The PDK used here is ASAP7 with modified .lib files: the timing, capacitance and power values were changed, while the .lef, .gds and wire RC files are unchanged. All results below are for the modified .lib, and differ from what the original PDK gives.

--- src/rtl/add_pkg.sv ---
// Shared constants for the carry-lookahead adder.
package add_pkg;
  localparam int GROUP_W    = 4;
  localparam int LENGTH_DEF = 16;
endpackage

--- src/rtl/add_16bit_cla4.sv ---
// 4-bit carry-lookahead cell: local sums plus group generate/propagate
// for the second-level lookahead in the top.
module cla4 (
  input  logic [3:0] a,
  input  logic [3:0] b,
  input  logic       ci,
  output logic [3:0] s,
  output logic       g,
  output logic       p
);
  logic [3:0] gb, pb, c;

  // bit generate/propagate, flat lookahead carries, group terms
  always_comb begin
    gb   = a & b;
    pb   = a ^ b;
    c[0] = ci;
    c[1] = gb[0] | (pb[0] & ci);
    c[2] = gb[1] | (pb[1] & gb[0]) | (pb[1] & pb[0] & ci);
    c[3] = gb[2] | (pb[2] & gb[1]) | (pb[2] & pb[1] & gb[0])
         | (pb[2] & pb[1] & pb[0] & ci);
    s    = pb ^ c;
    g    = gb[3] | (pb[3] & gb[2]) | (pb[3] & pb[2] & gb[1])
         | (pb[3] & pb[2] & pb[1] & gb[0]);
    p    = &pb;
  end
endmodule

--- src/rtl/add_16bit.sv ---
// Registered two-level carry-lookahead adder: {Cout,Y} = A + B + Cin,
// one cycle latency, synchronous active-high reset.
module add_16bit
  import add_pkg::*;
#(
  parameter int LENGTH = LENGTH_DEF
) (
  input  logic [LENGTH-1:0] A,
  input  logic [LENGTH-1:0] B,
  input  logic              Cin,
  output logic [LENGTH-1:0] Y,
  output logic              Cout,
  input  logic              clk,
  input  logic              rst
);
  localparam int NG = LENGTH / GROUP_W;

  logic [NG-1:0]     grp_g, grp_p;
  logic [NG:0]       grp_c;
  logic [LENGTH-1:0] sum;
  logic [LENGTH-1:0] y_d, y_q;
  logic              cout_d, cout_q;

  // One lookahead cell per 4-bit group; carry-in comes from the lookahead block.
  for (genvar i = 0; i < NG; i++) begin : g_grp
    cla4 u_cla4 (
      .a  (A[i*GROUP_W +: GROUP_W]),
      .b  (B[i*GROUP_W +: GROUP_W]),
      .ci (grp_c[i]),
      .s  (sum[i*GROUP_W +: GROUP_W]),
      .g  (grp_g[i]),
      .p  (grp_p[i])
    );
  end

  // Second-level lookahead: every group carry is a flat sum of products of
  // group G/P terms and Cin, so no carry ripples from group to group.
  always_comb begin
    logic term, acc;
    term     = 1'b0;
    acc      = 1'b0;
    grp_c    = '0;
    grp_c[0] = Cin;
    for (int i = 1; i <= NG; i++) begin
      term = Cin;
      for (int k = 0; k < i; k++) term = term & grp_p[k];
      acc = term;
      for (int j = 0; j < i; j++) begin
        term = grp_g[j];
        for (int k = j + 1; k < i; k++) term = term & grp_p[k];
        acc = acc | term;
      end
      grp_c[i] = acc;
    end
  end

  // Next-state for the output register; reset overrides operand capture.
  always_comb begin
    y_d    = sum;
    cout_d = grp_c[NG];
    if (rst) begin
      y_d    = '0;
      cout_d = 1'b0;
    end
  end

  // Output register stage.
  always_ff @(posedge clk) begin
    y_q    <= y_d;
    cout_q <= cout_d;
  end

  assign Y    = y_q;
  assign Cout = cout_q;
endmodule

--- config.mk ---
export PLATFORM = asap7
export DESIGN_NAME = add_16bit
export DESIGN_NICKNAME = d
export VERILOG_FILES = /design/src/rtl/add_pkg.sv /design/src/rtl/add_16bit_cla4.sv /design/src/rtl/add_16bit.sv
export SDC_FILE = /design/constraint.sdc
export NUM_CORES = 1
export LEC_CHECK = 0
export BC_NLDM_LIB_FILES = /design/modified/asap7sc7p5t_AO_RVT_FF_nldm_211120.lib /design/modified/asap7sc7p5t_INVBUF_RVT_FF_nldm_220122.lib /design/modified/asap7sc7p5t_OA_RVT_FF_nldm_211120.lib /design/modified/asap7sc7p5t_SIMPLE_RVT_FF_nldm_211120.lib /design/modified/asap7sc7p5t_SEQ_RVT_FF_nldm_220123.lib
export BUFFER_PORTS_ARGS = -buffer_cell BUFx2_ASAP7_75t_R
export CORE_ASPECT_RATIO = 0.8
export CORE_MARGIN = 2
export CORE_UTILIZATION = 46
export CORNER = BC
export DETAILED_ROUTE_END_ITERATION = 16
export HOLD_SLACK_MARGIN = 2.0
export PLACE_DENSITY = 0.74
export SLEW_MARGIN = 40
export SYNTH_ARGS = -nofsm -noshare
export SYNTH_HDL_FRONTEND = slang
export SYNTH_HIERARCHICAL = 1
export SYNTH_MINIMUM_KEEP_SIZE = 0
export SYNTH_SLANG_ARGS = --single-unit
--- constraint.sdc ---
# times in ps, capacitances in fF
create_clock -name clk -period 205 [get_ports clk]
set_input_delay 41 -clock clk [delete_from_list [all_inputs] [get_ports clk]]
set_output_delay 41 -clock clk [all_outputs]
set_load 0.5 [all_outputs]
--- asap7_excerpts/config.mk ---
# Excerpt of asap7/config.mk
# A value set with ?= is a default, which the design's own settings replace.
export DONT_USE_CELLS          = *x1p*_ASAP7* *xp*_ASAP7*
export DONT_USE_CELLS          += SDF* ICG*
export MIN_ROUTING_LAYER       ?= M2
export MIN_CLK_ROUTING_LAYER   ?= M4
export MAX_ROUTING_LAYER       ?= M7
--- asap7_excerpts/tech.lef ---
# Excerpt of asap7/lef/asap7_tech_1x_201209.lef
LAYER M1
  TYPE ROUTING ;
  DIRECTION VERTICAL ;
  PITCH 0.036 ;
  WIDTH 0.018 ;
END M1
LAYER M2
  TYPE ROUTING ;
  DIRECTION HORIZONTAL ;
  WIDTH 0.018 ;
  PITCH 0.045 0.036 ;
END M2
LAYER M3
  TYPE ROUTING ;
  DIRECTION VERTICAL ;
  PITCH 0.036 ;
  WIDTH 0.018 ;
END M3
LAYER M4
  TYPE ROUTING ;
  DIRECTION HORIZONTAL ;
  PITCH 0.048 ;
  WIDTH 0.024 ;
END M4
LAYER M5
  TYPE ROUTING ;
  DIRECTION VERTICAL ;
  PITCH 0.048 ;
  WIDTH 0.024 ;
END M5
LAYER M6
  TYPE ROUTING ;
  DIRECTION HORIZONTAL ;
  PITCH 0.064 ;
  WIDTH 0.032 ;
END M6
LAYER M7
  TYPE ROUTING ;
  DIRECTION VERTICAL ;
  PITCH 0.064 ;
  WIDTH 0.032 ;
  TYPE ROUTING ;
  DIRECTION VERTICAL ;
END M7
# Excerpt of asap7/lef/asap7sc7p5t_28_R_1x_220121a.lef
SITE asap7sc7p5t
  CLASS CORE ;
  SIZE 0.054 BY 0.270 ;
END asap7sc7p5t
--- asap7_excerpts/setRC.tcl ---
# Excerpt of asap7/setRC.tcl
# Resistance in kohm and capacitance in fF, per um of wire. Final timing uses extracted values instead.
set_layer_rc -layer M2 -resistance 4.62311E-02 -capacitance 1.84542E-01
set_layer_rc -layer M3 -resistance 3.63251E-02 -capacitance 1.53955E-01
set_layer_rc -layer M4 -resistance 2.03083E-02 -capacitance 1.89434E-01
set_layer_rc -layer M5 -resistance 1.93005E-02 -capacitance 1.71593E-01
set_layer_rc -layer M6 -resistance 1.18619E-02 -capacitance 1.76146E-01
set_layer_rc -layer M7 -resistance 1.25311E-02 -capacitance 1.47030E-01
set_wire_rc -signal -resistance 3.23151E-02 -capacitance 1.73323E-01
set_wire_rc -clock -resistance 5.13971E-02 -capacitance 1.44549E-01
--- asap7_excerpts/modified/cells.lib ---
/* modified .lib: these are not the original PDK's values */
/* An excerpt, not the whole library; the values are the modified ones that the flow read. It holds,
   for a selection of cell families, the type with the most total area after synthesis (run 1). Some
   cells of the worst setup path after layout (run 1) are included. Some of that path's arcs have
   their delay table, with only the index points near the path's slews and loads. Where several
   tables fit an arc's edges, the slowest sets its delay; tables that set no delay on this path are
   left out. The other tables are samples, cut to their first index points. All files have the units
   and conditions of the first. Other cells, attributes and tables are omitted. */
/* /design/modified/asap7sc7p5t_AO_RVT_FF_nldm_211120.lib (modified) */
library (asap7sc7p5t_AO_RVT_FF_nldm_211120) {
  delay_model : table_lookup;
  capacitive_load_unit (1,ff);
  leakage_power_unit : "1pW";
  time_unit : "1ps";
  voltage_unit : "1V";
  nom_voltage : 0.77;
  lu_table_template (delay_template_7x7_x1) {
    variable_1 : input_net_transition;
    variable_2 : total_output_net_capacitance;
  }
  cell (AO21x1_ASAP7_75t_R) {
    area : 0.08748;
    pin (Y) {
      direction : output;
      function : "(A1 * A2) + (B)";
      timing () {
        related_pin : "A1";
        timing_sense : positive_unate;
        timing_type : combinational;
        cell_fall (delay_template_7x7_x1) {
          index_1 ("5, 10, 20");
          index_2 ("1.44, 2.88, 5.76");
          values ( \
            "12.002, 14.7636, 19.818", \
            "13.0906, 15.8557, 20.9138", \
            "15.2033, 17.9737, 23.0357" \
          );
        }
      }
    }
    pin (A1) {
      direction : input;
      capacitance : 0.73781;
      rise_capacitance : 0.73781;
      fall_capacitance : 0.7278;
    }
    pin (A2) {
      direction : input;
      capacitance : 0.754666;
      rise_capacitance : 0.754666;
      fall_capacitance : 0.754461;
    }
    pin (B) {
      direction : input;
      capacitance : 0.755011;
      rise_capacitance : 0.745913;
      fall_capacitance : 0.755011;
    }
  }
  cell (AO21x2_ASAP7_75t_R) {
    area : 0.10206;
    leakage_power () {
      value : 158.018;
    }
    pin (Y) {
      direction : output;
      function : "(A1 * A2) + (B)";
    }
    pin (A1) {
      direction : input;
      capacitance : 0.737366;
      rise_capacitance : 0.737366;
      fall_capacitance : 0.729359;
    }
    pin (A2) {
      direction : input;
      capacitance : 0.756314;
      rise_capacitance : 0.756224;
      fall_capacitance : 0.756314;
    }
    pin (B) {
      direction : input;
      capacitance : 0.756615;
      rise_capacitance : 0.748053;
      fall_capacitance : 0.756615;
    }
  }
}
/* /design/modified/asap7sc7p5t_INVBUF_RVT_FF_nldm_220122.lib (modified) */
library (asap7sc7p5t_INVBUF_RVT_FF_nldm_211120) {
  lu_table_template (delay_template_7x7_x1) {
    variable_1 : input_net_transition;
    variable_2 : total_output_net_capacitance;
  }
  cell (BUFx2_ASAP7_75t_R) {
    area : 0.0729;
    leakage_power () {
      value : 149.603;
    }
    pin (Y) {
      direction : output;
      function : "A";
      timing () {
        related_pin : "A";
        timing_sense : positive_unate;
        timing_type : combinational;
        cell_fall (delay_template_7x7_x1) {
          index_1 ("5, 10");
          index_2 ("1.44, 2.88");
          values ( \
            "11.9216, 13.8889", \
            "13.3794, 15.3481" \
          );
        }
      }
    }
    pin (A) {
      direction : input;
      capacitance : 0.698221;
      rise_capacitance : 0.698221;
      fall_capacitance : 0.697814;
    }
  }
  cell (INVx1_ASAP7_75t_R) {
    area : 0.04374;
    leakage_power () {
      value : 45.3365;
    }
    pin (Y) {
      direction : output;
      function : "!A";
      timing () {
        related_pin : "A";
        timing_sense : negative_unate;
        timing_type : combinational;
        cell_rise (delay_template_7x7_x1) {
          index_1 ("5, 10, 20");
          index_2 ("0.72, 1.44");
          values ( \
            "4.16993, 5.75549", \
            "5.35659, 7.10565", \
            "7.03594, 9.35923" \
          );
        }
      }
    }
    pin (A) {
      direction : input;
      capacitance : 0.758925;
      rise_capacitance : 0.758883;
      fall_capacitance : 0.758925;
    }
  }
}
/* /design/modified/asap7sc7p5t_OA_RVT_FF_nldm_211120.lib (modified) */
library (asap7sc7p5t_OA_RVT_FF_nldm_211120) {
  lu_table_template (delay_template_7x7_x1) {
    variable_1 : input_net_transition;
    variable_2 : total_output_net_capacitance;
  }
  cell (OA211x2_ASAP7_75t_R) {
    area : 0.11664;
    leakage_power () {
      value : 177.989;
    }
    pin (Y) {
      direction : output;
      function : "(A1 * B * C) + (A2 * B * C)";
    }
    pin (A1) {
      direction : input;
      capacitance : 0.719751;
      rise_capacitance : 0.71373;
      fall_capacitance : 0.719751;
    }
    pin (A2) {
      direction : input;
      capacitance : 0.758657;
      rise_capacitance : 0.758189;
      fall_capacitance : 0.758657;
    }
    pin (B) {
      direction : input;
      capacitance : 0.581233;
      rise_capacitance : 0.581233;
      fall_capacitance : 0.572287;
    }
    pin (C) {
      direction : input;
      capacitance : 0.594857;
      rise_capacitance : 0.594857;
      fall_capacitance : 0.584059;
    }
  }
  cell (OA21x2_ASAP7_75t_R) {
    area : 0.10206;
    pin (Y) {
      direction : output;
      function : "(A1 * B) + (A2 * B)";
      timing () {
        related_pin : "B";
        timing_sense : positive_unate;
        timing_type : combinational;
        when : "(A1 * A2)";
        cell_fall (delay_template_7x7_x1) {
          index_1 ("5, 10");
          index_2 ("1.44, 2.88");
          values ( \
            "10.7222, 12.5144", \
            "12.1563, 13.9262" \
          );
        }
      }
    }
    pin (A1) {
      direction : input;
      capacitance : 0.822415;
      rise_capacitance : 0.81146;
      fall_capacitance : 0.822415;
    }
    pin (A2) {
      direction : input;
      capacitance : 0.862492;
      rise_capacitance : 0.862492;
      fall_capacitance : 0.8624;
    }
    pin (B) {
      direction : input;
      capacitance : 0.846307;
      rise_capacitance : 0.846307;
      fall_capacitance : 0.836905;
    }
  }
}
/* /design/modified/asap7sc7p5t_SIMPLE_RVT_FF_nldm_211120.lib (modified) */
library (asap7sc7p5t_SIMPLE_RVT_FF_nldm_250407) {
  lu_table_template (delay_template_7x7) {
    variable_1 : input_net_transition;
    variable_2 : total_output_net_capacitance;
  }
  power_lut_template (power_template_7x7) {
    variable_1 : input_transition_time;
    variable_2 : total_output_net_capacitance;
  }
  cell (AND2x2_ASAP7_75t_R) {
    area : 0.08748;
    cell_leakage_power : 82.2506;
    leakage_power () {
      value : 82.2506;
    }
    pin (Y) {
      direction : output;
      function : "(A * B)";
      internal_power () {
        related_pin : "B";
        rise_power (power_template_7x7) {
          index_1 ("5, 10, 20");
          index_2 ("1.44, 2.88");
          values ( \
            "0.375358, 0.387893", \
            "0.369682, 0.380639", \
            "0.362539, 0.369316" \
          );
        }
      }
    }
    pin (A) {
      direction : input;
      capacitance : 0.712564;
      rise_capacitance : 0.712564;
      fall_capacitance : 0.698337;
    }
    pin (B) {
      direction : input;
      capacitance : 0.727034;
      rise_capacitance : 0.725935;
      fall_capacitance : 0.727034;
    }
  }
  cell (AND2x4_ASAP7_75t_R) {
    area : 0.1458;
    pin (Y) {
      direction : output;
      function : "(A * B)";
      timing () {
        related_pin : "A";
        timing_sense : positive_unate;
        timing_type : combinational;
        cell_fall (delay_template_7x7) {
          index_1 ("5, 10, 20");
          index_2 ("2.88, 5.76, 11.52");
          values ( \
            "12.4166, 14.3576, 17.6782", \
            "13.8942, 15.8357, 19.1583", \
            "16.7681, 18.708, 22.034" \
          );
        }
      }
    }
    pin (A) {
      direction : input;
      capacitance : 1.42165;
      rise_capacitance : 1.42165;
      fall_capacitance : 1.39316;
    }
    pin (B) {
      direction : input;
      capacitance : 1.37;
      rise_capacitance : 1.36757;
      fall_capacitance : 1.37;
    }
  }
  cell (MAJx2_ASAP7_75t_R) {
    area : 0.13122;
    cell_leakage_power : 191.955;
    leakage_power () {
      value : 191.955;
    }
    pin (Y) {
      direction : output;
      function : "(A * B) + (A * C) + (B * C)";
      timing () {
        related_pin : "A";
        timing_sense : positive_unate;
        timing_type : combinational;
        when : "(B * !C)";
        cell_fall (delay_template_7x7) {
          index_1 ("5, 10, 20");
          index_2 ("1.44, 2.88");
          values ( \
            "14.4514, 16.4182", \
            "15.5678, 17.525", \
            "17.919, 19.8644" \
          );
        }
      }
    }
    pin (A) {
      direction : input;
      capacitance : 0.673291;
      rise_capacitance : 0.673291;
      fall_capacitance : 0.672979;
    }
    pin (B) {
      direction : input;
      capacitance : 1.27571;
      rise_capacitance : 1.26444;
      fall_capacitance : 1.27571;
    }
    pin (C) {
      direction : input;
      capacitance : 1.0986;
      rise_capacitance : 1.096;
      fall_capacitance : 1.0986;
    }
  }
  cell (NOR2x1_ASAP7_75t_R) {
    area : 0.08748;
    cell_leakage_power : 66.057;
    leakage_power () {
      value : 66.057;
    }
    pin (Y) {
      direction : output;
      function : "(!A * !B)";
      timing () {
        related_pin : "A";
        timing_sense : negative_unate;
        timing_type : combinational;
        cell_rise (delay_template_7x7) {
          index_1 ("5, 10");
          index_2 ("0.72, 1.44, 2.88");
          values ( \
            "4.87375, 6.23068, 8.88466", \
            "5.74918, 7.14942, 9.81667" \
          );
        }
      }
    }
    pin (A) {
      direction : input;
      capacitance : 1.03497;
      rise_capacitance : 1.00011;
      fall_capacitance : 1.03497;
    }
    pin (B) {
      direction : input;
      capacitance : 1.04898;
      rise_capacitance : 1.04898;
      fall_capacitance : 1.04712;
    }
  }
  cell (OR3x1_ASAP7_75t_R) {
    area : 0.08748;
    cell_leakage_power : 77.9032;
    leakage_power () {
      value : 77.9032;
    }
    pin (Y) {
      direction : output;
      function : "(A) + (B) + (C)";
      timing () {
        related_pin : "B";
        timing_sense : positive_unate;
        timing_type : combinational;
        cell_fall (delay_template_7x7) {
          index_1 ("5, 10");
          index_2 ("1.44, 2.88");
          values ( \
            "14.3757, 17.1862", \
            "15.0695, 17.8766" \
          );
        }
      }
    }
    pin (A) {
      direction : input;
      capacitance : 0.804045;
      rise_capacitance : 0.804045;
      fall_capacitance : 0.802534;
    }
    pin (B) {
      direction : input;
      capacitance : 0.75422;
      rise_capacitance : 0.739796;
      fall_capacitance : 0.75422;
    }
    pin (C) {
      direction : input;
      capacitance : 0.79491;
      rise_capacitance : 0.77879;
      fall_capacitance : 0.79491;
    }
  }
  cell (XOR2x2_ASAP7_75t_R) {
    area : 0.16038;
    cell_leakage_power : 277.587;
    leakage_power () {
      value : 277.587;
    }
    pin (Y) {
      direction : output;
      function : "(A * !B) + (!A * B)";
      timing () {
        related_pin : "B";
        timing_sense : non_unate;
        timing_type : combinational;
        cell_rise (delay_template_7x7) {
          index_1 ("5, 10");
          index_2 ("1.44, 2.88, 5.76");
          values ( \
            "19.4802, 21.6271, 25.301", \
            "20.8215, 22.9746, 26.6393" \
          );
        }
      }
      internal_power () {
        related_pin : "B";
        rise_power (power_template_7x7) {
          index_1 ("5, 10");
          index_2 ("1.44, 2.88, 5.76");
          values ( \
            "1.24706, 1.26009, 1.28158", \
            "1.23526, 1.25091, 1.26792" \
          );
        }
      }
    }
    pin (A) {
      direction : input;
      capacitance : 1.33441;
      rise_capacitance : 1.23108;
      fall_capacitance : 1.33441;
    }
    pin (B) {
      direction : input;
      capacitance : 1.44953;
      rise_capacitance : 1.44953;
      fall_capacitance : 1.44077;
    }
  }
}
/* /design/modified/asap7sc7p5t_SEQ_RVT_FF_nldm_220123.lib (modified) */
library (asap7sc7p5t_SEQ_RVT_FF_nldm_220123) {
  lu_table_template (delay_template_7x7) {
    variable_1 : input_net_transition;
    variable_2 : total_output_net_capacitance;
  }
  power_lut_template (passive_power_template_7x1) {
    variable_1 : input_transition_time;
  }
  cell (DFFHQNx1_ASAP7_75t_R) {
    area : 0.2916;
    leakage_power () {
      value : 192.893;
    }
    pin (QN) {
      direction : output;
      function : "IQN";
      timing () {
        related_pin : "CLK";
        timing_sense : non_unate;
        timing_type : rising_edge;
        cell_rise (delay_template_7x7) {
          index_1 ("5, 10, 20");
          index_2 ("0.72, 1.44");
          values ( \
            "31.3921, 34.4902", \
            "32.8549, 35.9159", \
            "35.2393, 38.3392" \
          );
        }
      }
    }
    pin (CLK) {
      direction : input;
      capacitance : 0.50635;
      rise_capacitance : 0.501926;
      fall_capacitance : 0.50635;
      internal_power () {
        when : "(!D * !QN)";
        fall_power (passive_power_template_7x1) {
          index_1 ("5, 10");
          values ( \
            "0.664244, 0.658882" \
          );
        }
      }
    }
    pin (D) {
      direction : input;
      capacitance : 0.602709;
      rise_capacitance : 0.602709;
      fall_capacitance : 0.600678;
    }
    ff (IQN,IQNN) {
      clocked_on : "CLK";
      next_state : "!D";
    }
  }
}
Results with the modified .lib:
### Word-level counts from Yosys, hierarchy flattened

Index checks and enable logic that the tools add are counted.

| word-level totals | value |
|---|---|
| flip-flop bits (word level) | 17 |
| bits in latches | 0 |
| bits in writable memories | 0 |
| bits in read-only memories | 0 |
| output and inout port bits | 17 |
| logic and storage cells | 130 |
| memories kept | 0 |

| operators by class | value |
|---|---|
| add/subtract/negate cells | 0 |
| multipliers | 0 |
| divide/modulo/power cells | 0 |
| magnitude comparators | 0 |
| eq/ne operators | 0 |
| shifts and indexed selects | 0 |
| multiplexer cells | 0 |
| bitwise logic cells | 124 |
| reduce and logical (&&, ||, !) cells | 4 |

Operator list:

| cell | count |
|---|---|
| bitwise AND 1 bit | 66 |
| bitwise OR 1 bit | 46 |
| XOR 4 bit | 8 |
| bitwise AND 4 bit | 4 |
| AND reduction 4 bit | 4 |

### Logic depth before layout (Yosys ltp)

Gate-level depths: netlist (run 1).

| depth | value |
|---|---|
| depth after elaboration | 13 |
| mapped depth | 12 |

### Cells and area by module

Netlist (run 1), hierarchy kept.

By module, submodules not included:

| module | times used | cells an instance | area each (µm²) |
|---|---|---|---|
| cla4 | 4 | 24 | 2.843 |
| add_16bit | 1 | 58 | 7.859 |

### Worst setup path after synthesis (run 1)

Ideal clock, no wire load.

| timing | value |
|---|---|
| path type | in2reg |
| from | in B[0] |
| to | reg y_q[15], in the netlist Y[15] |
| arrival | 209.9 ps |
| data required time | 191.1 ps |
| setup slack | -18.8 ps |
| stages on the path | 12 |
| path through | AND2x2 > MAJx2 > MAJx2 > MAJx2 > AO21x2 > AO21x2 > AO21x1 > OA21x2 > AND3x1 > OR3x1 > XOR2x2 > AND2x2 |

| between the ends | value |
|---|---|
| word-level cells in the longest chain between the ends | 11 |
| elaborated cells on any way between the ends | 16 |
| classes of those cells | bitwise: 15; reduce/logical: 1 |

RTL lines:

| what | RTL line | text |
|---|---|---|
| from (decl) | add_16bit.sv:9 | `input logic [LENGTH-1:0] B,` |
| bitwise AND 4 bit | add_16bit_cla4.sv:15 | `gb = a & b;` |
| bitwise AND 1 bit | add_16bit_cla4.sv:24 | `\| (pb[3] & pb[2] & pb[1] & gb[0]);` |
| bitwise OR 1 bit | add_16bit_cla4.sv:24 |  |
| net grp_g[0] | add_16bit.sv:18 | `logic [NG-1:0] grp_g, grp_p;` |
| bitwise AND 1 bit (2 in series) | add_16bit.sv:50 | `for (int k = j + 1; k < i; k++) term = term & grp_p[k];` |
| bitwise OR 1 bit (3 in series) | add_16bit.sv:51 | `acc = acc \| term;` |
| net grp_c[3] | add_16bit.sv:19 | `logic [NG:0] grp_c;` |
| bitwise AND 1 bit | add_16bit_cla4.sv:21 | `\| (pb[2] & pb[1] & pb[0] & ci);` |
| bitwise OR 1 bit | add_16bit_cla4.sv:21 |  |
| XOR 4 bit | add_16bit_cla4.sv:22 | `s = pb ^ c;` |
| net sum[15] | add_16bit.sv:20 | `logic [LENGTH-1:0] sum;` |
| to (signal assigned) | add_16bit.sv:69 | `y_q <= y_d;` |
| to (decl) | add_16bit.sv:21 | `logic [LENGTH-1:0] y_d, y_q;` |

The timed path passes the listed nets, and every way through them passes these cells.
A chain may end at the register's enable or synchronous reset.

### Worst setup path after layout (run 1)

Ends and elaborated chain as after synthesis.

### The excerpt's cells in the synthesized netlist (run 1)

Cells by type:

| cell | count | total area (µm²) |
|---|---|---|
| DFFHQNx1 | 17 | 4.957 |
| XOR2x2 | 24 | 3.849 |
| AND2x2 | 24 | 2.100 |
| MAJx2 | 16 | 2.100 |
| INVx1 | 29 | 1.268 |
| OA211x2 | 4 | 0.467 |
| OA21x2 | 4 | 0.408 |
| NOR2x1 | 4 | 0.350 |
| OR3x1 | 4 | 0.350 |
| AO21x2 | 2 | 0.204 |
| AO21x1 | 1 | 0.087 |
| BUFx2 | 1 | 0.073 |
| types not in the excerpt (6) | 24 | 3.018 |
| all cells | 154 | 19.231 |

### Cell delays on the worst setup path of the routed design (run 1)

Extracted parasitics: loads include the wires, and delays are computed at the effective capacitance, not at the whole load.

| launch | value |
|---|---|
| path type | in2reg |
| input arrival | 41.0 ps |

Arc by arc:

| cell | arc | transitions | wire delay to the input (ps) | input slew (ps) | output load (fF) | arc delay (ps) | output arrival (ps) |
|---|---|---|---|---|---|---|---|
| BUFx2 | A->Y | fall->fall | 0.1 | 0.3 | 2.31 | 11.7 | 52.8 |
| AND2x4 | A->Y | fall->fall | 0.1 | 8.2 | 1.89 | 12.7 | 65.6 |
| MAJx2 | A->Y | fall->fall | 0.1 | 5.1 | 1.70 | 14.8 | 80.5 |
| MAJx2 | A->Y | fall->fall | 0.1 | 7.4 | 0.87 | 14.2 | 94.8 |
| MAJx2 | A->Y | fall->fall | 0.1 | 5.6 | 0.87 | 13.8 | 108.6 |
| AO21x2 | B->Y | fall->fall | 0.1 | 5.6 | 1.83 | 13.8 | 122.5 |
| AO21x2 | A1->Y | fall->fall | 0.1 | 6.7 | 2.79 | 14.7 | 137.4 |
| AO21x1 | A1->Y | fall->fall | 0.2 | 8.5 | 1.83 | 13.5 | 151.0 |
| OA21x2 | B->Y | fall->fall | 0.1 | 9.3 | 0.83 | 11.2 | 162.3 |
| AND3x1 | C->Y | fall->fall | 0.0 | 5.6 | 0.97 | 10.7 | 173.1 |
| OR3x1 | B->Y | fall->fall | 0.1 | 6.4 | 1.65 | 14.9 | 188.1 |
| XOR2x2 | B->Y | fall->rise | 0.2 | 8.9 | 0.74 | 19.5 | 207.7 |
| AND2x2 | B->Y | rise->rise | 0.0 | 5.6 | 0.76 | 11.8 | 219.5 |

| end of the path | value |
|---|---|
| arrival | 219.6 ps |
| data required time | 227.2 ps |
| setup slack | 7.7 ps |

Results with the modified .lib:
==> results of run 1 <==
## power groups by stage
stage                clock, W  sequential [W]  combinational [W]
global placement            0        0.000145           0.000192
floorplan                   0        0.000144           0.000129
finish              0.0000559        0.000141           0.000193
global route        0.0000610        0.000141           0.000202
CTS                 0.0000573        0.000141           0.000195
detailed placement          0        0.000145           0.000194
## final timing paths
path                   from  endpoint  slack, ps
worst max-delay path   B[0]     Y[15]          8
worst min-delay path  A[15]      Cout         39
## registers in the layout, summed over array words and instances, names as in the netlist
name,cells
Cout,1
Y,16
## metal layers
layer	GRT usage	up-vias	wire [µm]	part of all wire
M7	0	-	0	0
M6	0	0	0	0
M5	0.0247	0	32	0.083
M4	0.0170	27	32	0.083
M3	0.0894	68	179	0.46
M2	0.0846	725	140	0.36
M1	-	642	-	-
## logic make-up (layout without fill, tap and decap cells)
kind of cell / Yosys count / in the layout / share of synthesized area
AO/OA/AOI/OAI: 12 / 12 / 0.0690
XOR/XNOR: 28 / 28 / 0.234
adder cells (fa/ha/maj): 20 / 20 / 0.152
buffers and inverters: 31 / 113 / 0.0728
flip-flops: 17 / 17 / 0.258
AND/OR/NAND/NOR: 46 / 46 / 0.215
## cell type report
type                    instances  area (µm²)  area share
clock buffers                   4       0.292      0.0109
repair buffers                 79        6.17       0.230
inverters                      30        1.33      0.0494
multi-input cells             106        12.9       0.482
well taps                      40        1.17      0.0435
flip-flops and latches         17        4.96       0.185
## worst max-delay path: cells and delay by family
kind                     cells  cell delay (ps)
AO/OA/AOI/OAI                4               53
AND/OR/NAND/NOR              4               50
adder cells (fa/ha/maj)      3               43
buffers and inverters        1               12
XOR/XNOR                     1               19
## metrics by stage
step | hold WS [ps] | total power (W) | worst slack, ps | TNS [ps] | instances
floorplan | 51.6 | 0.000273 | -15.8 | -16.8 | 154
global placement | 70.8 | 0.000337 | -25.5 | -120 | 272
detailed placement | 70.9 | 0.000339 | -27.2 | -131 | 272
CTS | 37.9 | 0.000393 | 7.90 | 0 | 276
global route | 36.9 | 0.000404 | 5.73 | 0 | 276
finish | 38.6 | 0.000389 | 7.66 | 0 | 276
## layout by cell type (no fill, tap or decap)
cell type	instances
XNOR2x2	4
FAx1	4
AO21x1	1
XOR2x2	24
INVx1	29
AND2x2	23
OR3x1	4
NOR2x1	4
AND2x4	1
AND4x2	4
AO21x2	2
BUFx2	55
DFFHQNx1	17
AO221x2	1
OA211x2	4
MAJx2	16
INVx2	1
BUFx3	28
OA21x2	4
AND3x1	10
==> report_table.html, run 1 <==
<table>
<tr><th>Metric</th><th>Value</th></tr>
<tr><th colspan="2">Floorplanning</th></tr>
<tr><td>Starting density of the core</td><td>0.500</td></tr>
<tr><td>Overall die area</td><td>110 µm²</td></tr>
<tr><td>Placeable Area</td><td>roughly 38 µm²</td></tr>
<tr><td>Std cell rows</td><td>20</td></tr>
<tr><td>Overall die width</td><td>approximately 11 µm</td></tr>
<tr><td>Number of ports placed on the die boundary</td><td>52</td></tr>
<tr><td>Die Span Y</td><td>~9.8 µm</td></tr>
<tr><th colspan="2">Logic synthesis</th></tr>
<tr><td>Top cell type's share of synthesized area</td><td>0.258</td></tr>
<tr><td>Post-synth ARST share</td><td>0</td></tr>
<tr><td>#FFs+latches synth</td><td>17</td></tr>
<tr><td>Post-synthesis cell type count</td><td>18</td></tr>
<tr><td>Prevailing post-synth register cell</td><td>DFFHQNx1</td></tr>
<tr><td>Sequential-to-total area share from yosys stat</td><td>0.258</td></tr>
<tr><td>Post-Syn Instances</td><td>~150</td></tr>
<tr><td>Cell type contributing the most total cell area after synthesis</td><td>DFFHQNx1</td></tr>
<tr><td>Total standard cell area after synthesis</td><td>around 19 µm²</td></tr>
<tr><td>Leading cell type by number of instances after synthesis</td><td>INVx1</td></tr>
<tr><td>Post-synth net total</td><td>around 190</td></tr>
<tr><td>Total of warnings raised by yosys</td><td>36</td></tr>
<tr><td>Ranking of synthesized cells by instance count</td><td>INVx1 (29), AND2x2 (24), XOR2x2 (24)</td></tr>
<tr><td>Synthesized area per cell</td><td>~0.12 µm²</td></tr>
<tr><td>Top area cells in the synthesized netlist</td><td>DFFHQNx1 (26%), XOR2x2 (20%), AND2x2 (11%)</td></tr>
<tr><th colspan="2">Finish</th></tr>
<tr><td>Final antenna diode count</td><td>0</td></tr>
<tr><td>Share of cells above drive strength 1</td><td>0.708</td></tr>
<tr><td>Fill count</td><td>219</td></tr>
<tr><td>Fin nets</td><td>276</td></tr>
<tr><td>Post-route core utilization</td><td>0.697</td></tr>
<tr><td>Post-Layout Inst Area</td><td>about 27 µm²</td></tr>
<tr><td>Layout overhead on the synthesized area</td><td>39.6%</td></tr>
<tr><th colspan="2">Power and ir drop</th></tr>
<tr><td>Power share of the combinational group</td><td>0.495</td></tr>
<tr><td>Power dissipated by switching net loads</td><td>between 0.0001 and 0.00015 W</td></tr>
<tr><td>Clock network fraction of total power</td><td>0.144</td></tr>
<tr><td>IR Drop Worst-Case VDD</td><td>0.00352 V</td></tr>
<tr><td>Internal Pwr Total</td><td>about 0.00026 W</td></tr>
<tr><td>Switching part of the total</td><td>0.334</td></tr>
<tr><td>Total power density per cell area</td><td>14500 mW/mm²</td></tr>
<tr><td>Leakage power summed over all cells</td><td>~28 nW</td></tr>
<tr><td>Sequential power share</td><td>0.361</td></tr>
<tr><th colspan="2">Route</th></tr>
<tr><td>Initial DRT Pass Iterations</td><td>2</td></tr>
<tr><td>Number of remaining DRC errors</td><td>0</td></tr>
<tr><td>Starting DRT DRC Count</td><td>13</td></tr>
<tr><td>Antenna viol nets, final</td><td>0</td></tr>
<tr><td>Total number of vias</td><td>1462</td></tr>
<tr><td>Final routed wirelength across all metal layers</td><td>between 300 and 400 µm</td></tr>
<tr><td>Average wire length per cell after detail routing</td><td>1.39 µm</td></tr>
<tr><td>Ratio of routed vias to standard cells</td><td>5.30</td></tr>
<tr><th colspan="2">Timing</th></tr>
<tr><td>Setup repair after global routing missed its margin</td><td>no</td></tr>
<tr><td>Worst slew slack as a fraction of its limit</td><td>0.861</td></tr>
<tr><td>Transition time of the tightest slew-check pin</td><td>around 45 ps</td></tr>
<tr><td>Final worst path period share</td><td>0.963</td></tr>
<tr><td>Clock period minus final worst setup slack</td><td>approximately 200 ps</td></tr>
<tr><td>Number of pins with negative max-slew slack in the final report</td><td>0</td></tr>
<tr><td>Hold violation total from the final report</td><td>0</td></tr>
<tr><td>Achievable frequency</td><td>about 5000 MHz</td></tr>
<tr><td>Number of setup violations in the final report</td><td>0</td></tr>
<tr><th colspan="2">CTS</th></tr>
<tr><td>Resized Gates After CTS</td><td>0</td></tr>
<tr><td>Post-CTS Setup Bufs</td><td>0</td></tr>
<tr><td>Maximum level of the CTS H-tree</td><td>1</td></tr>
<tr><td>Total clock sinks</td><td>17</td></tr>
<tr><td>Number of hold buffers added after CTS</td><td>0</td></tr>
<tr><td>CTS root buffer</td><td>BUFx2</td></tr>
<tr><td>CTS tree</td><td>done</td></tr>
<tr><td>Number of buffers created by CTS</td><td>3</td></tr>
<tr><td>Number of buffers between clock root and the deepest sink</td><td>2</td></tr>
<tr><td>Clock Pin Slew Worst Setup and Hold Paths</td><td>20 ps</td></tr>
<tr><th colspan="2">Setup path</th></tr>
<tr><td>Crit. End Element</td><td>flop</td></tr>
<tr><td>Delay contributed by the slowest stage of the critical path</td><td>just under 20 ps</td></tr>
<tr><td>Crit-path slowest cell</td><td>XOR2x2</td></tr>
<tr><td>Critical Path Most Common Cell</td><td>MAJx2</td></tr>
<tr><td>Crit path required time</td><td>approximately 230 ps</td></tr>
<tr><td>Type of the worst setup path</td><td>in2reg</td></tr>
<tr><td>Startpoint kind of the worst setup timing path</td><td>primary input</td></tr>
<tr><td>Data arrival at the endpoint of the critical path</td><td>220 ps</td></tr>
<tr><td>Chain of cells forming the critical path</td><td>BUFx2 -&gt; AND2x4 -&gt; MAJx2 -&gt; MAJx2 -&gt; MAJx2 -&gt; AO21x2 -&gt; AO21x2 -&gt; AO21x1 -&gt; OA21x2 -&gt; AND3x1 -&gt; OR3x1 -&gt; XOR2x2 -&gt; AND2x2</td></tr>
<tr><td>Critical Path Fanout Max</td><td>3</td></tr>
<tr><th colspan="2">Run</th></tr>
<tr><td>Max-Cap Viols</td><td>0</td></tr>
<tr><th colspan="2">Global route</th></tr>
<tr><td>Global-route wire length before repair</td><td>650 µm</td></tr>
<tr><td>All-Layer GR Usage</td><td>0.0442</td></tr>
<tr><td>Pin count of the biggest net entering global routing</td><td>20</td></tr>
<tr><td>Total overflow reported by the global router</td><td>0</td></tr>
<tr><td>Number of global-route vias before repair</td><td>roughly 1500</td></tr>
<tr><th colspan="2">Worst hold path</th></tr>
<tr><td>Hold Path Cell Cnt</td><td>3</td></tr>
<tr><td>Hold/Removal Path Class</td><td>in2reg</td></tr>
<tr><th colspan="2">Run status</th></tr>
<tr><td>Outcome</td><td>complete, no violations</td></tr>
<tr><th colspan="2">Placement</th></tr>
<tr><td>HPWL after DPL</td><td>between 300 and 400 µm</td></tr>
<tr><td>Cell area after placement</td><td>~27 µm²</td></tr>
<tr><td>Placer Congestion</td><td>between 0.5 and 0.6</td></tr>
<tr><td>Number of port buffers</td><td>slightly above 50</td></tr>
</table>
No activity file was read; power rests on OpenSTA's default activity.
==> inputs of run 2 (changes only) <==
- MAX_ROUTING_LAYER: not set -> M5
Results with the modified .lib:
==> run 2 against run 1 <==
  * Non-clock buffer count is the same
  * First-iteration DRC count increased by 92%
  * Sequential share of layout area did not move
  * Critical endpoint unchanged
  * Highest routed layer unchanged
==> report_table.html, run 2 (same netlist as run 1, synthesis figures left out) <==
<table>
<tr><th>Metric</th><th>Value</th></tr>
<tr><th colspan="2">Placement</th></tr>
<tr><td>Cell area after placement</td><td>26.6 µm² (unchanged)</td></tr>
<tr><td>Placer Congestion</td><td>0.534 (was 0.508)</td></tr>
<tr><td>Number of port buffers</td><td>51 (unchanged)</td></tr>
<tr><td>Post-Place Cells</td><td>272 (unchanged)</td></tr>
<tr><td>HPWL after DPL</td><td>365 µm (was 360 µm)</td></tr>
<tr><td>Pre-CTS setup slack</td><td>-28.0 ps (was -27.2 ps)</td></tr>
<tr><th colspan="2">CTS</th></tr>
<tr><td>Post-CTS Setup Bufs</td><td>0 (unchanged)</td></tr>
<tr><td>Resized Gates After CTS</td><td>0 (unchanged)</td></tr>
<tr><td>Maximum level of the CTS H-tree</td><td>1 (unchanged)</td></tr>
<tr><td>Number of hold buffers added after CTS</td><td>0 (unchanged)</td></tr>
<tr><td>CTS tree</td><td>done (unchanged)</td></tr>
<tr><td>Number of buffers created by CTS</td><td>3 (unchanged)</td></tr>
<tr><td>Total clock sinks</td><td>17 (unchanged)</td></tr>
<tr><td>Clock Pin Slew Worst Setup and Hold Paths</td><td>19 ps (was 20 ps)</td></tr>
<tr><td>Number of buffers between clock root and the deepest sink</td><td>2 (unchanged)</td></tr>
<tr><td>CTS root buffer</td><td>BUFx2 (unchanged)</td></tr>
<tr><th colspan="2">Timing</th></tr>
<tr><td>Transition time of the tightest slew-check pin</td><td>43.7 ps (was 44.6 ps)</td></tr>
<tr><td>Number of setup violations in the final report</td><td>0 (unchanged)</td></tr>
<tr><td>Final worst path period share</td><td>0.962 (was 0.963)</td></tr>
<tr><td>Clock period minus final worst setup slack</td><td>197 ps (about the same)</td></tr>
<tr><td>Achievable frequency</td><td>5070 MHz (about the same)</td></tr>
<tr><td>Setup repair after global routing missed its margin</td><td>no (unchanged)</td></tr>
<tr><td>Worst slew slack as a fraction of its limit</td><td>0.863 (was 0.861)</td></tr>
<tr><td>Aggregate negative setup slack</td><td>0 ps (unchanged)</td></tr>
<tr><td>Hold violation total from the final report</td><td>0 (unchanged)</td></tr>
<tr><td>Fin Hold WS</td><td>38.2 ps (was 38.6 ps)</td></tr>
<tr><td>Number of pins with negative max-slew slack in the final report</td><td>0 (unchanged)</td></tr>
<tr><td>Final worst setup slack</td><td>7.77 ps (was 7.66 ps)</td></tr>
<tr><th colspan="2">Finish</th></tr>
<tr><td>Most frequent standard cell in the layout excluding fill and tap cells</td><td>BUFx2 (unchanged)</td></tr>
<tr><td>Post-Layout Inst Area</td><td>26.8 µm² (unchanged)</td></tr>
<tr><td>Multi-input gate area in the final layout</td><td>12.9 µm² (unchanged)</td></tr>
<tr><td>Share of cells above drive strength 1</td><td>0.708 (unchanged)</td></tr>
<tr><td>Non-filler instance count after layout</td><td>276 (unchanged)</td></tr>
<tr><td>Fin nets</td><td>276 (unchanged)</td></tr>
<tr><td>Flip-flop count of the largest register, all copies and words added</td><td>16 (unchanged)</td></tr>
<tr><td>Footprint of the flip-flops and latches</td><td>4.96 µm² (unchanged)</td></tr>
<tr><td>Layout overhead on the synthesized area</td><td>39.6% (unchanged)</td></tr>
<tr><td>Commonest cells after routing, fill and taps aside</td><td>BUFx2 (55), INVx1 (29), BUFx3 (28) (unchanged)</td></tr>
<tr><td>Final antenna diode count</td><td>0 (unchanged)</td></tr>
<tr><td>Fill count</td><td>225 (was 219)</td></tr>
<tr><th colspan="2">Global route</th></tr>
<tr><td>Total overflow reported by the global router</td><td>0 (unchanged)</td></tr>
<tr><td>Global-route wire length before repair</td><td>645 µm (was 650 µm)</td></tr>
<tr><td>Pin count of the biggest net entering global routing</td><td>20 (unchanged)</td></tr>
<tr><td>All-Layer GR Usage</td><td>0.0579 (was 0.0442)</td></tr>
<tr><td>Number of global-route vias before repair</td><td>1544 (was 1519)</td></tr>
<tr><th colspan="2">Route</th></tr>
<tr><td>M4 wire len</td><td>35 µm (was 32 µm)</td></tr>
<tr><td>Ratio of routed vias to standard cells</td><td>5.35 (was 5.30)</td></tr>
<tr><td>Total number of vias</td><td>1476 (was 1462)</td></tr>
<tr><td>M3 routed WL</td><td>176 µm (was 179 µm)</td></tr>
<tr><td>Number of remaining DRC errors</td><td>0 (unchanged)</td></tr>
<tr><td>Antenna viol nets, final</td><td>0 (unchanged)</td></tr>
<tr><td>Starting DRT DRC Count</td><td>25 (was 13)</td></tr>
<tr><td>Final routed wirelength across all metal layers</td><td>389 µm (was 385 µm)</td></tr>
<tr><td>M2 wire length</td><td>139 µm (was 140 µm)</td></tr>
<tr><td>Average wire length per cell after detail routing</td><td>1.41 µm (was 1.39 µm)</td></tr>
<tr><td>Initial DRT Pass Iterations</td><td>2 (unchanged)</td></tr>
<tr><th colspan="2">Power and ir drop</th></tr>
<tr><td>Total power density per cell area</td><td>14500 mW/mm² (about the same)</td></tr>
<tr><td>Leakage power summed over all cells</td><td>28.2 nW (unchanged)</td></tr>
<tr><td>IR Drop Worst-Case VDD</td><td>0.00346 V (was 0.00352 V)</td></tr>
<tr><th colspan="2">Worst hold path</th></tr>
<tr><td>Hold Path Cell Cnt</td><td>4 (was 3)</td></tr>
<tr><td>Start point of the worst min-delay path</td><td>Cin (was A[15])</td></tr>
<tr><td>Hold/Removal Path Class</td><td>in2reg (unchanged)</td></tr>
<tr><td>End point of the worst hold path</td><td>Y[0] (was Cout)</td></tr>
<tr><th colspan="2">Setup path</th></tr>
<tr><td>Type of the worst setup path</td><td>in2reg (unchanged)</td></tr>
<tr><td>Crit. End Element</td><td>flop (unchanged)</td></tr>
<tr><td>Data arrival at the endpoint of the critical path</td><td>219 ps (was 220 ps)</td></tr>
<tr><td>Critical Path Fanout Max</td><td>3 (unchanged)</td></tr>
<tr><td>Startpoint kind of the worst setup timing path</td><td>primary input (unchanged)</td></tr>
<tr><td>Crit path required time</td><td>227 ps (about the same)</td></tr>
<tr><th colspan="2">Floorplanning</th></tr>
<tr><td>Number of ports placed on the die boundary</td><td>52 (unchanged)</td></tr>
<tr><td>Std cell rows</td><td>20 (unchanged)</td></tr>
<tr><td>Overall die area</td><td>110 µm² (unchanged)</td></tr>
<tr><td>Overall die width</td><td>11.2 µm (unchanged)</td></tr>
<tr><td>Die Span Y</td><td>9.78 µm (unchanged)</td></tr>
<tr><td>Placeable Area</td><td>38.5 µm² (unchanged)</td></tr>
<tr><td>Starting density of the core</td><td>0.500 (unchanged)</td></tr>
<tr><th colspan="2">Run status</th></tr>
<tr><td>Outcome</td><td>complete, no violations (unchanged)</td></tr>
<tr><th colspan="2">Run</th></tr>
<tr><td>Max-Cap Viols</td><td>0 (unchanged)</td></tr>
</table>
-- run 2: cell counts in the layout (fill, tap and decap cells not counted) --
Identical to the previous run, type by type.
-- run 2: worst max path at each step --
stage	startpoint	slack, ps	depth (start not counted)	end
floorplan	B[0]	-16	12	Y[15]
CTS	B[0]	8	13	Y[15]
finish	B[0]	8	13	Y[15]
detailed placement	B[0]	-28	13	Y[15]
global route	B[0]	6	13	Y[15]
global placement	B[0]	-26	13	Y[15]
-- run 2: through the flow --
| stage | total power (W) | utilization |
|---|---|---|
| after floorplan | 0.000273 | - |
| after global placement | 0.000337 | 0.690 |
| after detailed placement | 0.000339 | 0.690 |
| after CTS | 0.000392 | 0.697 |
| after global routing | 0.000404 | 0.697 |
| final | 0.000389 | 0.697 |
-- run 2: area by class of cell --
type,instances,area share
Timing Repair Buffer,79,0.230
Clock buffer,4,0.0109
Sequential cell,17,0.185
Inverter,30,0.0494
Multi-Input combinational cell,106,0.482
Tap cell,40,0.0435
-- run 2: layer usage --
metal,global-route usage,share of wire,up-vias
M7,-,0,-
M4,0.0199,0.090,29
M3,0.0883,0.45,66
M1,-,-,642
M5,0.0299,0.098,0
M2,0.0800,0.36,739
M6,-,0,0
-- run 2: critical path, stage by stage --
cell and delay (ps):
BUFx2 12, AND2x4 13, MAJx2 15, MAJx2 14, MAJx2 14, AO21x2 14
AO21x2 15, AO21x1 14, OA21x2 11, AND3x1 11, OR3x1 15, XOR2x2 19
AND2x2 12
-- run 2: power breakdown --
part           leakage, nW  internal, W  switching (W)
Clock                0.299    0.0000170      0.0000391
Combinational         24.4     0.000107      0.0000860
Sequential            3.47     0.000136     0.00000504
Total                 28.2     0.000259       0.000130
==> inputs of run 3 (changes only) <==
- CAP_MARGIN: not set -> 40
- CORE_UTILIZATION: 46 -> 33
- PLACE_DENSITY: 0.74 -> 0.56
Results with the modified .lib:
==> run 3 against run 2 <==
  * Sequential share of layout area is essentially flat
  * Die area grew 24%
  * Highest routed layer unchanged
  * Routed wire length shrank 3.9%
  * Count of clock-buffer cells in the layout shrank 1
  * Global-route usage shrank 1.3 points
  * Combinational power is essentially flat
==> report_table.html, run 3 (same netlist as run 1, synthesis figures left out) <==
<table>
<tr><th>Metric</th><th>Value</th></tr>
<tr><th colspan="2">Run status</th></tr>
<tr><td>Outcome</td><td>complete, no violations (unchanged)</td></tr>
<tr><th colspan="2">Floorplanning</th></tr>
<tr><td>Overall die area</td><td>136 µm² (was 110 µm²)</td></tr>
<tr><td>Starting density of the core</td><td>0.350 (was 0.500)</td></tr>
<tr><td>Overall die width</td><td>12.5 µm (was 11.2 µm)</td></tr>
<tr><td>Die Span Y</td><td>10.8 µm (was 9.78 µm)</td></tr>
<tr><td>Std cell rows</td><td>24 (was 20)</td></tr>
<tr><td>Placeable Area</td><td>54.9 µm² (was 38.5 µm²)</td></tr>
<tr><td>Number of ports placed on the die boundary</td><td>52 (unchanged)</td></tr>
<tr><th colspan="2">Finish</th></tr>
<tr><td>Fin nets</td><td>274 (was 276)</td></tr>
<tr><td>Flip-flop count of the largest register, all copies and words added</td><td>16 (unchanged)</td></tr>
<tr><td>Footprint of the flip-flops and latches</td><td>4.96 µm² (unchanged)</td></tr>
<tr><td>Most frequent standard cell in the layout excluding fill and tap cells</td><td>BUFx2 (unchanged)</td></tr>
<tr><td>Share of cells above drive strength 1</td><td>0.705 (was 0.708)</td></tr>
<tr><td>Layout overhead on the synthesized area</td><td>39.8% (was 39.6%)</td></tr>
<tr><td>Fill count</td><td>326 (was 225)</td></tr>
<tr><td>Final antenna diode count</td><td>0 (unchanged)</td></tr>
<tr><td>Commonest cells after routing, fill and taps aside</td><td>BUFx2 (54), INVx1 (29), BUFx3 (26) (was BUFx2 (55), INVx1 (29), BUFx3 (28))</td></tr>
<tr><td>Multi-input gate area in the final layout</td><td>12.9 µm² (unchanged)</td></tr>
<tr><th colspan="2">Global route</th></tr>
<tr><td>Pin count of the biggest net entering global routing</td><td>20 (unchanged)</td></tr>
<tr><td>Number of global-route vias before repair</td><td>1374 (was 1544)</td></tr>
<tr><td>All-Layer GR Usage</td><td>0.0452 (was 0.0579)</td></tr>
<tr><td>Global-route wire length before repair</td><td>585 µm (was 645 µm)</td></tr>
<tr><td>Total overflow reported by the global router</td><td>0 (unchanged)</td></tr>
<tr><th colspan="2">CTS</th></tr>
<tr><td>Total clock sinks</td><td>17 (unchanged)</td></tr>
<tr><td>Maximum level of the CTS H-tree</td><td>1 (unchanged)</td></tr>
<tr><td>Number of buffers created by CTS</td><td>3 (unchanged)</td></tr>
<tr><td>Resized Gates After CTS</td><td>0 (unchanged)</td></tr>
<tr><td>Number of buffers between clock root and the deepest sink</td><td>2 (unchanged)</td></tr>
<tr><td>Number of hold buffers added after CTS</td><td>0 (unchanged)</td></tr>
<tr><td>CTS root buffer</td><td>BUFx2 (unchanged)</td></tr>
<tr><td>Clock Pin Slew Worst Setup and Hold Paths</td><td>20 ps (was 19 ps)</td></tr>
<tr><td>CTS tree</td><td>done (unchanged)</td></tr>
<tr><td>Post-CTS Setup Bufs</td><td>0 (unchanged)</td></tr>
<tr><th colspan="2">Setup path</th></tr>
<tr><td>Critical Path Most Common Cell</td><td>MAJx2 (unchanged)</td></tr>
<tr><td>Crit path buffers/inverters</td><td>1 (unchanged)</td></tr>
<tr><td>Chain of cells forming the critical path</td><td>BUFx2 -&gt; AND2x4 -&gt; MAJx2 -&gt; MAJx2 -&gt; MAJx2 -&gt; AO21x2 -&gt; AO21x2 -&gt; AO21x1 -&gt; OA21x2 -&gt; AND3x1 -&gt; OR3x1 -&gt; XOR2x2 -&gt; AND2x2 (unchanged)</td></tr>
<tr><td>Critical Path Fanout Max</td><td>3 (unchanged)</td></tr>
<tr><td>Crit. End Element</td><td>flop (unchanged)</td></tr>
<tr><td>Delay contributed by the slowest stage of the critical path</td><td>19 ps (about the same)</td></tr>
<tr><td>Data arrival at the endpoint of the critical path</td><td>220 ps (was 219 ps)</td></tr>
<tr><td>Crit path required time</td><td>228 ps (was 227 ps)</td></tr>
<tr><td>Type of the worst setup path</td><td>in2reg (unchanged)</td></tr>
<tr><td>Family of cells with the greatest summed delay on the critical path</td><td>compound AO/OA/AOI/OAI gates (unchanged)</td></tr>
<tr><td>WP depth</td><td>13 (unchanged)</td></tr>
<tr><td>Startpoint kind of the worst setup timing path</td><td>primary input (unchanged)</td></tr>
<tr><td>Crit-path slowest cell</td><td>XOR2x2 (unchanged)</td></tr>
<tr><th colspan="2">Run</th></tr>
<tr><td>Max-Cap Viols</td><td>0 (unchanged)</td></tr>
<tr><th colspan="2">Timing</th></tr>
<tr><td>Achievable frequency</td><td>5090 MHz (was 5070 MHz)</td></tr>
<tr><td>Worst slew slack as a fraction of its limit</td><td>0.861 (was 0.863)</td></tr>
<tr><td>Number of pins with negative max-slew slack in the final report</td><td>0 (unchanged)</td></tr>
<tr><td>Hold violation total from the final report</td><td>0 (unchanged)</td></tr>
<tr><td>Setup repair after global routing missed its margin</td><td>no (unchanged)</td></tr>
<tr><td>Transition time of the tightest slew-check pin</td><td>44.4 ps (was 43.7 ps)</td></tr>
<tr><td>Final worst path period share</td><td>0.959 (was 0.962)</td></tr>
<tr><td>Aggregate negative setup slack</td><td>0 ps (unchanged)</td></tr>
<tr><td>Fin Hold WS</td><td>37.3 ps (was 38.2 ps)</td></tr>
<tr><td>Number of setup violations in the final report</td><td>0 (unchanged)</td></tr>
<tr><td>Clock period minus final worst setup slack</td><td>197 ps (about the same)</td></tr>
<tr><th colspan="2">Route</th></tr>
<tr><td>M3 routed WL</td><td>151 µm (was 176 µm)</td></tr>
<tr><td>Initial DRT Pass Iterations</td><td>3 (was 2)</td></tr>
<tr><td>Antenna viol nets, final</td><td>0 (unchanged)</td></tr>
<tr><td>Total number of vias</td><td>1413 (was 1476)</td></tr>
<tr><td>Average wire length per cell after detail routing</td><td>1.33 µm (was 1.41 µm)</td></tr>
<tr><td>Final routed wirelength across all metal layers</td><td>374 µm (was 389 µm)</td></tr>
<tr><td>Ratio of routed vias to standard cells</td><td>5.01 (was 5.35)</td></tr>
<tr><td>M4 wire len</td><td>40 µm (was 35 µm)</td></tr>
<tr><td>M2 wire length</td><td>132 µm (was 139 µm)</td></tr>
<tr><td>Number of remaining DRC errors</td><td>0 (unchanged)</td></tr>
<tr><td>Starting DRT DRC Count</td><td>24 (was 25)</td></tr>
<tr><th colspan="2">Placement</th></tr>
<tr><td>HPWL after DPL</td><td>349 µm (was 365 µm)</td></tr>
<tr><td>Placer Congestion</td><td>0.592 (was 0.534)</td></tr>
<tr><td>Number of port buffers</td><td>51 (unchanged)</td></tr>
<tr><th colspan="2">Worst hold path</th></tr>
<tr><td>End point of the worst hold path</td><td>Y[0] (unchanged)</td></tr>
<tr><td>Hold/Removal Path Class</td><td>in2reg (unchanged)</td></tr>
<tr><td>Hold Path Cell Cnt</td><td>4 (unchanged)</td></tr>
<tr><td>Start point of the worst min-delay path</td><td>Cin (unchanged)</td></tr>
<tr><th colspan="2">Power and ir drop</th></tr>
<tr><td>Total power density per cell area</td><td>14400 mW/mm² (was 14500 mW/mm²)</td></tr>
<tr><td>Leakage power summed over all cells</td><td>27.9 nW (was 28.2 nW)</td></tr>
<tr><td>IR Drop Worst-Case VDD</td><td>0.00227 V (was 0.00346 V)</td></tr>
</table>
-- run 3: changes by cell type in the layout (fill, tap and decap cells not counted), sizes merged --
cell	before	now
BUF	83	80
INV	30	31
-- run 3: final cells by class --
type | instances | share of cell area
Tap cell | 48 | 0.0521
Clock buffer | 3 | 0.00813
Multi-Input combinational cell | 106 | 0.481
Clock inverter | 1 | 0.00217
Sequential cell | 17 | 0.184
Inverter | 30 | 0.0493
Timing Repair Buffer | 77 | 0.223
-- run 3: power by group --
group / internal (W) / switching (W) / leakage [nW] / total, W
combinational: 0.000106 / 0.0000845 / 24.2 / 0.000190
sequential: 0.000135 / 0.00000491 / 3.47 / 0.000140
clock: 0.0000144 / 0.0000421 / 0.270 / 0.0000565
total: 0.000255 / 0.000131 / 27.9 / 0.000387
-- run 3: routing by layer --
metal,up-vias,GRT usage,part of all wire
M1,638,-,-
M4,31,0.0167,0.11
M5,0,0.0309,0.13
M3,70,0.0601,0.40
M2,674,0.0655,0.35
M7,-,-,0
M6,0,-,0
-- run 3: through the flow --
| stage | util | setup WS [ps] | area (µm²) | total power (W) | cells |
|---|---|---|---|---|---|
| 4_1_cts | 0.489 | 9.13 | 26.9 | 0.000391 | 282 |
| 5_1_grt | 0.489 | 5.78 | 26.9 | 0.000402 | 282 |
| 3_3_place_gp | 0.484 | -26.6 | 26.6 | 0.000337 | 278 |
| 2_1_floorplan | - | -15.8 | 19.3 | 0.000273 | 154 |
| 3_5_place_dp | 0.484 | -28.1 | 26.6 | 0.000337 | 278 |
| 6_report | 0.489 | 8.45 | 26.9 | 0.000387 | 282 |
-- run 3: tightest hold or removal path, stage by stage --
cell    delay, ps
BUFx2          12
INVx1           7
FAx1            7
AND2x2         12
-- run 3: worst max path at each step --
stage / from / end / slack (ps)
global placement: B[0] / Y[15] / -27
CTS: B[0] / Y[15] / 9
global route: B[0] / Y[15] / 6
detailed placement: B[0] / Y[15] / -28
floorplan: B[0] / Y[15] / -16
finish: B[0] / Y[15] / 8
